**config.mk**
```make
export PLATFORM = asap7
export DESIGN_NAME = serial_route_ctrl
export DESIGN_NICKNAME = d
export VERILOG_FILES = /design/src/rtl/serial_route_ctrl.sv
export SDC_FILE = /design/constraint.sdc
export NUM_CORES = 1
export LEC_CHECK = 0
export BUFFER_PORTS_ARGS = -buffer_cell BUFx4_ASAP7_75t_R
export CAP_MARGIN = 25
export CORE_MARGIN = 1.2
export CORE_UTILIZATION = 30
export CORNER = BC
export CTS_BUF_LIST = BUFx16f_ASAP7_75t_R
export DETAILED_ROUTE_END_ITERATION = 16
export GPL_ROUTABILITY_DRIVEN = 0
export PLACE_DENSITY_LB_ADDON = 0.25
export SKIP_LAST_GASP = 1
export SYNTH_ARGS = -nofsm -noshare
export SYNTH_HDL_FRONTEND = slang
export SYNTH_SLANG_ARGS = --single-unit
export TNS_END_PERCENT = 1
```
**constraint.sdc**
```tcl
# times in ps, capacitances in fF
create_clock -name clk -period 230 [get_ports clk]
set_input_delay 46 -clock clk [delete_from_list [all_inputs] [get_ports clk]]
set_output_delay 46 -clock clk [all_outputs]
set_load 1 [all_outputs]
```
**src/rtl/serial_route_ctrl.sv**
```systemverilog
// Serial frame decoder that routes a frame's data bits to one of four ports.
// Optional even-parity check is compiled in with SERIAL_ROUTE_PARITY_EN.
module serial_route_ctrl #(
    parameter int LEN_W = 4
) (
    input  logic       clk,
    input  logic       rst_n,
    input  logic       serIn,
    output logic       serOut,
    output logic [0:3] PB,
    output logic [1:0] LB,
    output logic       busy,
    output logic       done,
    output logic       err
);

    localparam int CNT_W = LEN_W + 1;

    typedef enum logic [2:0] {
        IDLE = 3'd0,
        PORT = 3'd1,
        LINE = 3'd2,
        LEN  = 3'd3,
        DATA = 3'd4
`ifdef SERIAL_ROUTE_PARITY_EN
        , PAR = 3'd5
`endif
    } state_t;

    state_t             state_r, state_s;
    logic               run_r;
    logic               srst_s;
    logic [CNT_W-1:0]   cnt_r, cnt_s;
    logic [1:0]         port_r, port_s;
    logic               line_hi_r, line_hi_s;
    logic [1:0]         lb_r, lb_s;
    logic [LEN_W-1:0]   len_r, len_s;
    logic               ser_out_r, ser_out_s;
    logic [0:3]         pb_r, pb_s;
    logic               busy_r;
    logic               done_r, done_s;

    function automatic logic [0:3] port_onehot(input logic [1:0] sel);
        logic [0:3] oh;
        oh      = 4'b0000;
        oh[sel] = 1'b1;
        return oh;
    endfunction

`ifdef SERIAL_ROUTE_PARITY_EN
    logic par_r, par_s;
    logic err_r, err_s;

    function automatic logic parity_acc(input logic acc, input logic bit_in);
        return acc ^ bit_in;
    endfunction
`endif

    // Release synchroniser: the FSM is held in its reset state until one edge after rst_n rises.
    always_ff @(posedge clk or negedge rst_n) begin
        if (!rst_n) begin
            run_r <= 1'b0;
        end else begin
            run_r <= 1'b1;
        end
    end

    assign srst_s = ~run_r;

    // Next-state and next-output decode; IDLE also samples a start bit on the cycle after a frame.
    always_comb begin
        state_s   = state_r;
        cnt_s     = cnt_r + CNT_W'(1);
        port_s    = port_r;
        line_hi_s = line_hi_r;
        lb_s      = lb_r;
        len_s     = len_r;
        ser_out_s = 1'b0;
        pb_s      = 4'b0000;
        done_s    = 1'b0;
`ifdef SERIAL_ROUTE_PARITY_EN
        err_s     = 1'b0;
`endif
        case (state_r)
            IDLE: begin
                cnt_s = {CNT_W{1'b0}};
                if (!serIn) begin
                    state_s = PORT;
                end else begin
                    state_s = IDLE;
                end
            end
            PORT: begin
                port_s = {port_r[0], serIn};
                if (cnt_r == CNT_W'(1)) begin
                    state_s = LINE;
                    cnt_s   = {CNT_W{1'b0}};
                end else begin
                    state_s = PORT;
                end
            end
            LINE: begin
                // LB only updates once both bits are in, so it never shows a half code.
                if (cnt_r == CNT_W'(0)) begin
                    line_hi_s = serIn;
                end else begin
                    lb_s    = {line_hi_r, serIn};
                    state_s = LEN;
                    cnt_s   = {CNT_W{1'b0}};
                end
            end
            LEN: begin
                len_s = {len_r[LEN_W-2:0], serIn};
                if (cnt_r == CNT_W'(LEN_W - 1)) begin
                    state_s = DATA;
                    cnt_s   = {CNT_W{1'b0}};
                end else begin
                    state_s = LEN;
                end
            end
            DATA: begin
                ser_out_s = serIn;
                pb_s      = port_onehot(port_r);
                if (cnt_r == {1'b0, len_r}) begin
                    cnt_s = {CNT_W{1'b0}};
`ifdef SERIAL_ROUTE_PARITY_EN
                    state_s = PAR;
`else
                    state_s = IDLE;
                    done_s  = 1'b1;
`endif
                end else begin
                    state_s = DATA;
                end
            end
`ifdef SERIAL_ROUTE_PARITY_EN
            PAR: begin
                cnt_s   = {CNT_W{1'b0}};
                done_s  = 1'b1;
                err_s   = parity_acc(par_r, serIn);
                state_s = IDLE;
            end
`endif
            default: begin
                state_s = IDLE;
                cnt_s   = {CNT_W{1'b0}};
            end
        endcase
`ifdef SERIAL_ROUTE_PARITY_EN
        if (state_r == IDLE) begin
            par_s = 1'b0;
        end else if ((state_r == PORT) || (state_r == LINE) || (state_r == LEN) || (state_r == DATA)) begin
            par_s = parity_acc(par_r, serIn);
        end else begin
            par_s = par_r;
        end
`endif
    end

    // State, datapath and registered outputs.
    always_ff @(posedge clk or negedge rst_n) begin
        if (!rst_n) begin
            state_r   <= IDLE;
            cnt_r     <= {CNT_W{1'b0}};
            port_r    <= 2'b00;
            line_hi_r <= 1'b0;
            lb_r      <= 2'b00;
            len_r     <= {LEN_W{1'b0}};
            ser_out_r <= 1'b0;
            pb_r      <= 4'b0000;
            busy_r    <= 1'b0;
            done_r    <= 1'b0;
        end else if (srst_s) begin
            state_r   <= IDLE;
            cnt_r     <= {CNT_W{1'b0}};
            port_r    <= 2'b00;
            line_hi_r <= 1'b0;
            lb_r      <= 2'b00;
            len_r     <= {LEN_W{1'b0}};
            ser_out_r <= 1'b0;
            pb_r      <= 4'b0000;
            busy_r    <= 1'b0;
            done_r    <= 1'b0;
        end else begin
            state_r   <= state_s;
            cnt_r     <= cnt_s;
            port_r    <= port_s;
            line_hi_r <= line_hi_s;
            lb_r      <= lb_s;
            len_r     <= len_s;
            ser_out_r <= ser_out_s;
            pb_r      <= pb_s;
            busy_r    <= (state_s != IDLE);
            done_r    <= done_s;
        end
    end

`ifdef SERIAL_ROUTE_PARITY_EN
    // Parity accumulator and error pulse.
    always_ff @(posedge clk or negedge rst_n) begin
        if (!rst_n) begin
            par_r <= 1'b0;
            err_r <= 1'b0;
        end else if (srst_s) begin
            par_r <= 1'b0;
            err_r <= 1'b0;
        end else begin
            par_r <= par_s;
            err_r <= err_s;
        end
    end

    assign err = err_r;
`else
    assign err = 1'b0;
`endif

    assign serOut = ser_out_r;
    assign PB     = pb_r;
    assign LB     = lb_r;
    assign busy   = busy_r;
    assign done   = done_r;

endmodule

```
* After elaboration in Yosys (flattened, before gate mapping)
Cells that the tools add are included.
** Word-level totals
- Input bits :: 3
- Output and inout port bits :: 10
- Register bits :: 25
** Operators by class
- Reductions and logical operators :: 6
- Mux-type cells :: 33
- Add/subtract/negate cells :: 1
- Equal/unequal tests :: 12
- Bitwise operators :: 1
- $lt $le $gt $ge :: 2
** Operators with widths (number)
- $mux 5 :: 5
- $pmux 5 s4 :: 1
- $mux 4 :: 4
- $pmux 3 s5 :: 1
- $mux 2 :: 6
- $mux 3 :: 4
- $mux 1 :: 11
- $ne 2x1->1 const B :: 4
- $eq 3x2->1 const B :: 2
- $add 5x1->5 const B :: 1
- $eq 5x1->1 const B :: 1
- $eq 5x2->1 const B :: 1
- $eq 5x4->1 :: 1
- $logic_not 5->1 :: 1
- $reduce_and 2->1 :: 2
- $eq 3x1->1 const B :: 1
- $eq 3x3->1 const B :: 1
- $ge 3x3->1 const B :: 1
- $logic_not 3->1 :: 1
- $lt 3x1->1 const B :: 1
- $not 2->3 :: 1
- $reduce_bool 3->1 :: 1
- $demux 1 s2 :: 1
- $ne 2x2->1 const B :: 1
- $logic_and 1x1->1 :: 1

* Depth between registers and ports, before layout
Gate-level depths: netlist of run 1.
- Depth in word-level cells :: 7
- Mapped depth :: 6

* Worst setup path before layout of run 1
No wires, ideal clock.
- Kind :: reg2reg
- From :: register cnt_r[2]
- To :: register cnt_r[3]
- Period minus slack after synthesis :: 172.3 ps
- Path slack :: 57.7 ps
- Setup time :: 14.9 ps
- Arrival :: 157.4 ps
- Cell stages (with the launch flop) :: 7
- Path buffers :: 1
- Required time :: 215.1 ps
- Cell sequence :: DFFASRHQNx1 > BUFx6f > XNOR2x1 > OA211x2 > AO31x2 > NAND2x2 > AND4x2
** Between the ends
- Longest elaborated chain between the ends :: 4
** Ends and longest elaborated chain
- from (decl) :: RTL line 33 : logic [CNT_W-1:0] cnt_r, cnt_s;
- from (signal assigned) :: RTL line 164 : cnt_r <= {CNT_W{1'b0}};
- from (signal assigned) :: RTL line 175 : cnt_r <= {CNT_W{1'b0}};
- from (signal assigned) :: RTL line 186 : cnt_r <= cnt_s;
- $add 5x1->5, or another cell as far along :: RTL line 73 : cnt_s = cnt_r + CNT_W'(1);
- $mux 5, on equally long branches
- $pmux 5 s4 * :: RTL line 84 : case (state_r)
- $mux 5 * :: RTL line 173 : end else if (srst_s) begin
Mark *: on every way between the ends. The rest lies on a longest branch, timed or not.
A chain may end at the register's enable or synchronous reset.

* Final worst setup path of run 1
Ends and elaborated chain as after synthesis.

==> run_results.csv, run 1 <==
group,metric,value,unit
status,status,"finished clean",
sta,fmax,5290,MHz
sta,final.setup.tns,0,ps
sta,period_share,0.822,
clocking,cts_tree,"done",
yosys,netlist_top_cells_area,"DFFASRHQNx1, OA211x2, NAND2x1, INVx1, AND3x1",
yosys,synthFlopType,"DFFASRHQNx1",
clocking,postCtsSetupBuffers,0,
floorplan,io_pins,13,
clocking,clk_root_buffer_cell,"BUFx16f",
clocking,post_cts_resized,0,
critical_path,crit_path_end_kind,"flop",
sta,tightest_slew,56.6,ps
yosys,synth_cell_types,31,
hold_path,hold_path.class,"in -> async",
clocking,cts_buffers,3,
sta,slew_headroom,0.823,
clocking,cts-hold-fix-buffers,0,
yosys,syn_avg_cell_area,0.145,µm²
floorplan,die_height,10.4,µm
yosys,synth_top_area_cell,"DFFASRHQNx1",
route,m4_length,18,µm
layout,syn_to_final_growth,22.8,%
global_routing,globalRoute.busiestLayer,"M2",
global_routing,gr-total-overflow,0,
route,drt_iter0_drc,49,
sta,fin_skew,1.64,ps
yosys,synthArstFlopShare,1.00,
sta,holdWs,24.4,ps
yosys,synth_top_area_share,0.494,
clocking,ctsLongestPathBuffers,2,
sta,fin_ws,41.0,ps
layout,antenna_cells,0,
layout,nNetsFinal,170,
critical_path,cp-start-kind,"flop",
route,via_per_inst,5.52,
critical_path,arrival,205,ps
sta,slew_viol_final,0,
job,cap_violations,0,
yosys,synth_common_cells,"DFFASRHQNx1, INVx1, NAND2x1",
pwr,p_leak,11.2,nW
route,wl_m3,163,µm
clocking,clock-sinks,25,
layout,fillers,323,
yosys,yosysSeqAreaShare,0.494,
sta,hold_viol_final,0,
critical_path,required,246,ps
floorplan,core-area,62.2,µm²
pwr,p_per_area,14200,nW/µm²
route,antenna_left,0,
route,wl_per_cell,1.49,µm
global_routing,grtUsageTotal,0.0398,
placement,dp_slack,41.6,ps
route,post-route-drc-count,0,
critical_path,path_max_fanout,7,
yosys,synthCells,132,
route,m2Wirelength,145,µm
route,vias,1237,
global_routing,use_m3,0.0782,
yosys,synth_area,19.2,µm²
floorplan,rows,29,
critical_path,crit_type,"reg -> reg",
floorplan,dieArea,108,µm²
global_routing,grt.m2_usage,0.0959,
pwr,ir_drop,0.00681,V
clocking,htreeDepth,1,
floorplan,start_util,0.309,
clocking,clk_latency,29,ps
placement,port-buffer-count,11,
route,drt-total-wl,334,µm
route,first_pass_iters,2,
sta,rsz0062_at_grt,"false",
placement,dpl.hpwl,251,µm
global_routing,gr-usage-m4,0.0110,
sta,setup_viol,0,
floorplan,die_w,10.4,µm
layout,stdcell_count,224,
layout,drive_gt1_frac,0.283,
global_routing,grt_pass1_vias,1207,
yosys,synth_most_common_cell,"DFFASRHQNx1",
clocking,cts.clk_slew.worst_paths,9,ps
global_routing,grt_max_degree,26,
sta,period_minus_slack,189,ps
yosys,synth_warnings,1,
yosys,ys_ff_latch,25,
placement,dp_cells,220,
global_routing,grt_pass1_wl,570,µm
[routing by layer]
| layer | vias up | part of all wire |
|---|---|---|
| M1 | 477 | - |
| M2 | 696 | 0.43 |
| M3 | 57 | 0.49 |
| M4 | 7 | 0.054 |
| M5 | 0 | 0.018 |
| M6 | 0 | 0 |
| M7 | - | 0 |
[layout by cell type, fill, tap and decap left out]
cell type / synthesis / routed
OR3x1: 5 / 5
AND3x1: 10 / 10
AOI21x1: 4 / 4
AND2x2: 3 / 3
XOR2x2: 2 / 2
INVx1: 23 / 23
NOR2x1: 1 / 1
AO31x2: 1 / 1
AO21x1: 3 / 3
INVx2: 0 / 1
NAND2x2: 1 / 1
TIELOx1: 1 / 1
XNOR2x1: 1 / 1
NAND2x1: 14 / 14
AOI22x1: 1 / 1
AND4x2: 4 / 4
BUFx16f: 0 / 3
OA21x2: 2 / 2
OA222x2: 1 / 1
AO33x2: 1 / 1
BUFx4: 0 / 11
OA211x2: 12 / 12
AND5x1: 1 / 1
BUFx3: 1 / 1
OAI21x1: 2 / 2
INVx3: 1 / 1
OR2x2: 3 / 3
OR4x1: 1 / 1
DFFASRHQNx1: 25 / 25
NAND3x1: 1 / 1
TIEHIx1: 1 / 26
[sequential cells by signal (all words and copies together), names as in the netlist]
signal	flops
PB	4
done	1
LB	2
run_r	1
cnt_r	5
line_hi_r	1
busy	1
len_r	4
serOut	1
state_r	3
port_r	2
[report_power, final]
part           internal [mW]  switching [mW]  total [mW]
Clock                  0.121          0.0613       0.182
Sequential             0.102         0.00671       0.109
Combinational         0.0174          0.0254      0.0428
[cell type report]
class / count / area (µm²) / share of cell area
multi-input combinational: 74 / 7.90 / 0.335
tie: 27 / 1.18 / 0.0501
inverter: 24 / 1.08 / 0.0458
tap: 58 / 1.69 / 0.0718
clock inverter: 1 / 0.0583 / 0.00248
timing repair buffer: 12 / 1.21 / 0.0514
clock buffer: 3 / 0.962 / 0.0408
sequential: 25 / 9.48 / 0.402
[worst max-delay path: stages, from the launching register on]
cell and delay [ps]:
DFFASRHQNx1 63, XNOR2x1 22, OA211x2 30, AO31x2 23, NAND2x2 12, AND4x2 25
[final timing paths]
kind,slack (ps),end,cells after the start,from
hold / removal,24,cnt_r[4]$_DFF_PN0_,1,rst_n
hold reg to reg,49,cnt_r[0]$_DFF_PN0_,1,run_r$_DFF_PN0_
max in group asynchronous,193,len_r[0]$_DFFE_PN0P_,1,rst_n
setup / recovery,41,cnt_r[3]$_DFF_PN0_,5,cnt_r[2]$_DFF_PN0_
setup reg to reg,41,cnt_r[3]$_DFF_PN0_,5,cnt_r[2]$_DFF_PN0_
min in group clk,41,serOut$_DFF_PN0_,2,serIn
[per-stage QoR]
step	power, mW	cell area [µm²]	util
after floorplan	0.146	20.3	-
after global placement	0.153	22.5	0.363
after detailed placement	0.153	22.5	0.363
after CTS	0.336	23.6	0.379
after global routing	0.344	23.6	0.379
final	0.333	23.6	0.379
[logic make-up after synthesis]
| kind of cell | count (synthesis) | share of synthesized area |
|---|---|---|
| buffers and inverters | 31 | 0.0897 |
| and+or+nand+nor | 44 | 0.216 |
| other | 2 | 0.00456 |
| DFF | 25 | 0.494 |
| xor gates and xnor gates | 3 | 0.0258 |
| AOI/OAI and AO/OA | 27 | 0.170 |
(Power assumes the default switching activity.)
==> run 2, diff against run 1 <==
- clock period: 230 -> 190 ps (I/O delays scaled with it)
==> run 2 against run 1 <==
Global-route usage down 0.23 points. Worst setup slack got worse by 28 ps. Critical path type unchanged. Fmax grew 6.5%. First-iteration DRC count is 20% lower.
==> run_results.csv, run 2 (same netlist as run 1, synthesis figures left out) <==
group,metric,value,unit
status,status,"finished clean",
critical_path,max_stage_delay,54,ps
route,wl_m3,165,µm
layout,post-route-util,0.389,
floorplan,rows,29,
global_routing,grt_max_degree,26,
layout,drive_gt1_frac,0.312,
layout,area.sequential,9.48,µm²
sta,fmax,5640,MHz
layout,multi_input_area,7.90,µm²
layout,final_cell_mix,"TIEHIx1, DFFASRHQNx1, INVx1, NAND2x1, OA211x2",
clocking,cts_buffers,3,
route,first_pass_iters,3,
sta,final.setup.tns,0,ps
route,vias,1295,
placement,placed_area,23.2,µm²
floorplan,core-area,62.2,µm²
floorplan,die_w,10.4,µm
placement,dp_cells,227,
sta,hold_viol_final,0,
critical_path,crit_type,"reg -> reg",
layout,fillers,283,
critical_path,cp-start-kind,"flop",
placement,dp_slack,14.1,ps
layout,finalInstanceArea,24.2,µm²
pwr,p_comb_frac,0.136,
clocking,cts_tree,"done",
layout,nNetsFinal,177,
layout,antenna_cells,0,
layout,final_common_cell,"TIEHIx1",
clocking,clk_root_buffer_cell,"BUFx16f",
sta,slew_headroom,0.840,
route,drt-total-wl,323,µm
floorplan,dieArea,108,µm²
layout,stdcell_count,231,
floorplan,die_height,10.4,µm
floorplan,io_pins,13,
floorplan,start_util,0.309,
route,wl_per_cell,1.40,µm
route,m2Wirelength,127,µm
clocking,cts-hold-fix-buffers,0,
global_routing,gr-total-overflow,0,
critical_path,required,206,ps
sta,slew_viol_final,0,
route,antenna_left,0,
pwr,p_per_area,17000,nW/µm²
route,via_per_inst,5.61,
sta,setup_viol,0,
critical_path,crit_path_cell_trace,"XNOR2x1 -> OA211x2 -> AO31x2 -> NAND2x2 -> AND4x2",
critical_path,path_max_fanout,5,
critical_path,cp_slowest_cell,"DFFASRHQNx1",
clocking,post_cts_resized,0,
route,m4_length,27,µm
pwr,p_seq_frac,0.317,
global_routing,grtUsageTotal,0.0375,
global_routing,grt_pass1_wl,536,µm
sta,tightest_slew,51.2,ps
layout,max_flop_register,"cnt_r",
critical_path,cpLargestDelayFamily,"flip-flops",
pwr,ir_drop,0.00514,V
clocking,clock-sinks,25,
placement,port-buffer-count,11,
sta,period_share,0.934,
hold_path,hold_path.class,"in -> async",
pwr,p_int,0.295,mW
sta,fin_ws,12.6,ps
clocking,clk_latency,30,ps
layout,syn_to_final_growth,26.1,%
sta,rsz0062_at_grt,"false",
route,post-route-drc-count,0,
clocking,postCtsSetupBuffers,0,
sta,fin_skew,2.69,ps
clocking,ctsLongestPathBuffers,2,
critical_path,path_buf_inv,0,
sta,period_minus_slack,177,ps
route,drt_iter0_drc,39,
global_routing,grt_pass1_vias,1150,
sta,holdWs,14.4,ps
placement,dpl.hpwl,253,µm
pwr,p_clk_frac,0.548,
layout,largest_reg_flops,5,
pwr,power,0.412,mW
clocking,htreeDepth,1,
critical_path,crit_path_end_kind,"flop",
clocking,cts.clk_slew.worst_paths,13,ps
critical_path,arrival,193,ps
job,cap_violations,0,
pwr,p_sw,0.118,mW
pwr,p_leak,12.1,nW
pwr,p_sw_frac,0.285,
## run 2: worst register-to-register path, stage by stage (launching register included)
cell	delay, ps
DFFASRHQNx1	54
XNOR2x1	20
OA211x2	30
AO31x2	23
NAND2x2	13
AND4x2	25
## run 2: routing by layer
| metal | vias to the layer above | track usage | share of wire |
|---|---|---|---|
| M1 | 491 | - | - |
| M2 | 720 | 0.0848 | 0.39 |
| M3 | 77 | 0.0785 | 0.51 |
| M4 | 7 | 0.0118 | 0.084 |
| M5 | 0 | 0.00534 | 0.0093 |
| M6 | 0 | 0 | 0 |
| M7 | - | 0 | 0 |
## run 2: layout make-up
| cell class | count | share of cell area |
|---|---|---|
| clock buffers | 3 | 0.0398 |
| clock inverters | 1 | 0.00361 |
| inverters | 24 | 0.0446 |
| multi-input cells | 74 | 0.327 |
| flip-flops and latches | 25 | 0.392 |
| well taps | 58 | 0.0699 |
| tie cells | 27 | 0.0488 |
| repair buffers | 19 | 0.0753 |
## run 2: final timing paths
kind,cells past startpoint,slack [ps],startpoint,endpoint
setup / recovery,5,13,cnt_r[2]$_DFF_PN0_,cnt_r[3]$_DFF_PN0_
hold reg to reg,1,50,port_r[1]$_DFFE_PN0P_,PB[0]$_DFF_PN0_
min in group clk,2,32,serIn,serOut$_DFF_PN0_
max in group asynchronous,1,159,rst_n,cnt_r[0]$_DFF_PN0_
hold / removal,1,14,rst_n,state_r[2]$_DFF_PN0_
setup reg to reg,5,13,cnt_r[2]$_DFF_PN0_,cnt_r[3]$_DFF_PN0_
## run 2: power groups by stage
stage / sequential (mW) / combinational (mW) / clock [mW]
final: 0.131 / 0.0561 / 0.226
after global placement: 0.133 / 0.0558 / 0
after global routing: 0.131 / 0.0596 / 0.233
after floorplan: 0.130 / 0.0467 / 0
after CTS: 0.131 / 0.0561 / 0.229
after detailed placement: 0.133 / 0.0561 / 0
==> run 3, diff against run 2 <==
- PLACE_DENSITY_LB_ADDON: 0.25 -> 0.12
- SETUP_SLACK_MARGIN: not set -> 15.0
==> run 3 against run 2 <==
Hold slack gained 3.1 ps. Fmax grew 1.6%. Global-route usage grew 0.40 points. Combinational power grew 6.4%. Sequential power is essentially flat. Largest cell class unchanged. Largest power group unchanged.
==> run_results.csv, run 3 (same netlist as run 1, synthesis figures left out) <==
group,metric,value,unit
job,cap_violations,0,
placement,placed_area,23.2,µm²
status,status,"finished clean",
pwr,p_per_area,16600,nW/µm²
route,first_pass_iters,3,
sta,fmax,5730,MHz
sta,holdWs,17.5,ps
floorplan,die_w,10.4,µm
floorplan,core-area,62.2,µm²
clocking,clk_root_buffer_cell,"BUFx16f",
route,vias,1277,
sta,setup_viol,0,
critical_path,cp_slowest_cell,"DFFASRHQNx1",
clocking,ctsLongestPathBuffers,2,
layout,fillers,320,
route,via_per_inst,5.39,
critical_path,path_max_fanout,5,
layout,drive_gt1_frac,0.346,
route,m4_length,17,µm
pwr,p_leak,13.3,nW
route,post-route-drc-count,0,
critical_path,path_buf_inv,0,
global_routing,grt_pass1_vias,1213,
placement,port-buffer-count,11,
critical_path,max_stage_delay,53,ps
global_routing,grt_max_degree,26,
layout,nNetsFinal,183,
hold_path,hold_path.class,"in -> async",
placement,dpl.hpwl,262,µm
global_routing,grt_pass1_wl,582,µm
critical_path,crit_path_cell_trace,"XNOR2x1 -> OA211x2 -> AO31x2 -> NAND2x2 -> AND4x2",
layout,antenna_cells,0,
pwr,ir_drop,0.00516,V
route,m2Wirelength,148,µm
clocking,cts_buffers,3,
critical_path,cpLargestDelayFamily,"flip-flops",
sta,slew_headroom,0.848,
floorplan,dieArea,108,µm²
critical_path,arrival,190,ps
sta,fin_ws,15.4,ps
route,wl_m3,181,µm
layout,largest_reg_flops,5,
sta,fin_skew,1.64,ps
pwr,power,0.417,mW
critical_path,required,206,ps
clocking,htreeDepth,1,
layout,max_flop_register,"cnt_r",
sta,tightest_slew,48.6,ps
layout,finalInstanceArea,25.1,µm²
clocking,cts.clk_slew.worst_paths,9,ps
floorplan,die_height,10.4,µm
sta,slew_viol_final,0,
floorplan,start_util,0.309,
route,wl_per_cell,1.51,µm
global_routing,gr-total-overflow,0,
critical_path,crit_path_end_kind,"flop",
route,antenna_left,0,
placement,dp_slack,9.91,ps
sta,period_minus_slack,175,ps
sta,rsz0062_at_grt,"true",
clocking,cts_tree,"done",
floorplan,io_pins,13,
sta,hold_viol_final,0,
layout,syn_to_final_growth,30.8,%
critical_path,cp-start-kind,"flop",
route,drt_iter0_drc,32,
sta,final.setup.tns,0,ps
clocking,clk_latency,29,ps
sta,period_share,0.919,
clocking,clock-sinks,25,
route,drt-total-wl,358,µm
global_routing,grtUsageTotal,0.0414,
layout,final_cell_mix,"TIEHIx1, DFFASRHQNx1, INVx1, NAND2x1, BUFx3",
critical_path,crit_type,"reg -> reg",
floorplan,rows,29,
layout,final_common_cell,"TIEHIx1",
-- run 3: cell count changes in the layout (fill, tap and decap cells not counted), sizes merged --
cell  delta
BUF      +6
-- run 3: report_power, final --
| group | leakage [nW] | switching, mW | internal, mW |
|---|---|---|---|
| registers | 2.54 | 0.00624 | 0.124 |
| logic | 9.72 | 0.0337 | 0.0259 |
| clock network | 1.04 | 0.0795 | 0.148 |
-- run 3: cell type report --
class / count / area, µm² / share of cell area
multi-input combinational: 74 / 8.21 / 0.327
sequential: 25 / 9.48 / 0.378
timing repair buffer: 25 / 2.41 / 0.0959
tap: 58 / 1.69 / 0.0674
clock buffer: 3 / 0.962 / 0.0383
clock inverter: 1 / 0.0875 / 0.00349
tie: 27 / 1.18 / 0.0471
inverter: 24 / 1.08 / 0.0430
-- run 3: path summary, 6_finish.rpt --
check                                      start  slack [ps]                 end  cells after the start
setup / recovery              cnt_r[2]$_DFF_PN0_          15  cnt_r[3]$_DFF_PN0_                      5
hold / removal                             rst_n          18     PB[0]$_DFF_PN0_                      1
setup reg to reg              cnt_r[2]$_DFF_PN0_          15  cnt_r[3]$_DFF_PN0_                      5
hold reg to reg            port_r[1]$_DFFE_PN0P_          50     PB[1]$_DFF_PN0_                      1
max in group asynchronous                  rst_n         161  cnt_r[4]$_DFF_PN0_                      1
min in group clk                           serIn          32    serOut$_DFF_PN0_                      2
-- run 3: timing repair --
action	CTS	global route
setup buffers	6	0
pin swaps	0	5
hold buffers	0	0
setup endpoints to repair	7	5
gates resized for setup	1	1
-- run 3: metal layers --
layer | global-route usage | part of all wire
M4 | 0.0114 | 0.047
M7 | 0 | 0
M6 | 0 | 0
M5 | 0.0118 | 0.028
M3 | 0.0847 | 0.51
M2 | 0.0924 | 0.41
-- run 3: per-stage QoR --
| step | instances | utilization |
|---|---|---|
| 2_1_floorplan | 157 | - |
| 3_3_place_gp | 227 | 0.373 |
| 3_5_place_dp | 227 | 0.373 |
| 4_1_cts | 237 | 0.402 |
| 5_1_grt | 237 | 0.404 |
| 6_report | 237 | 0.404 |
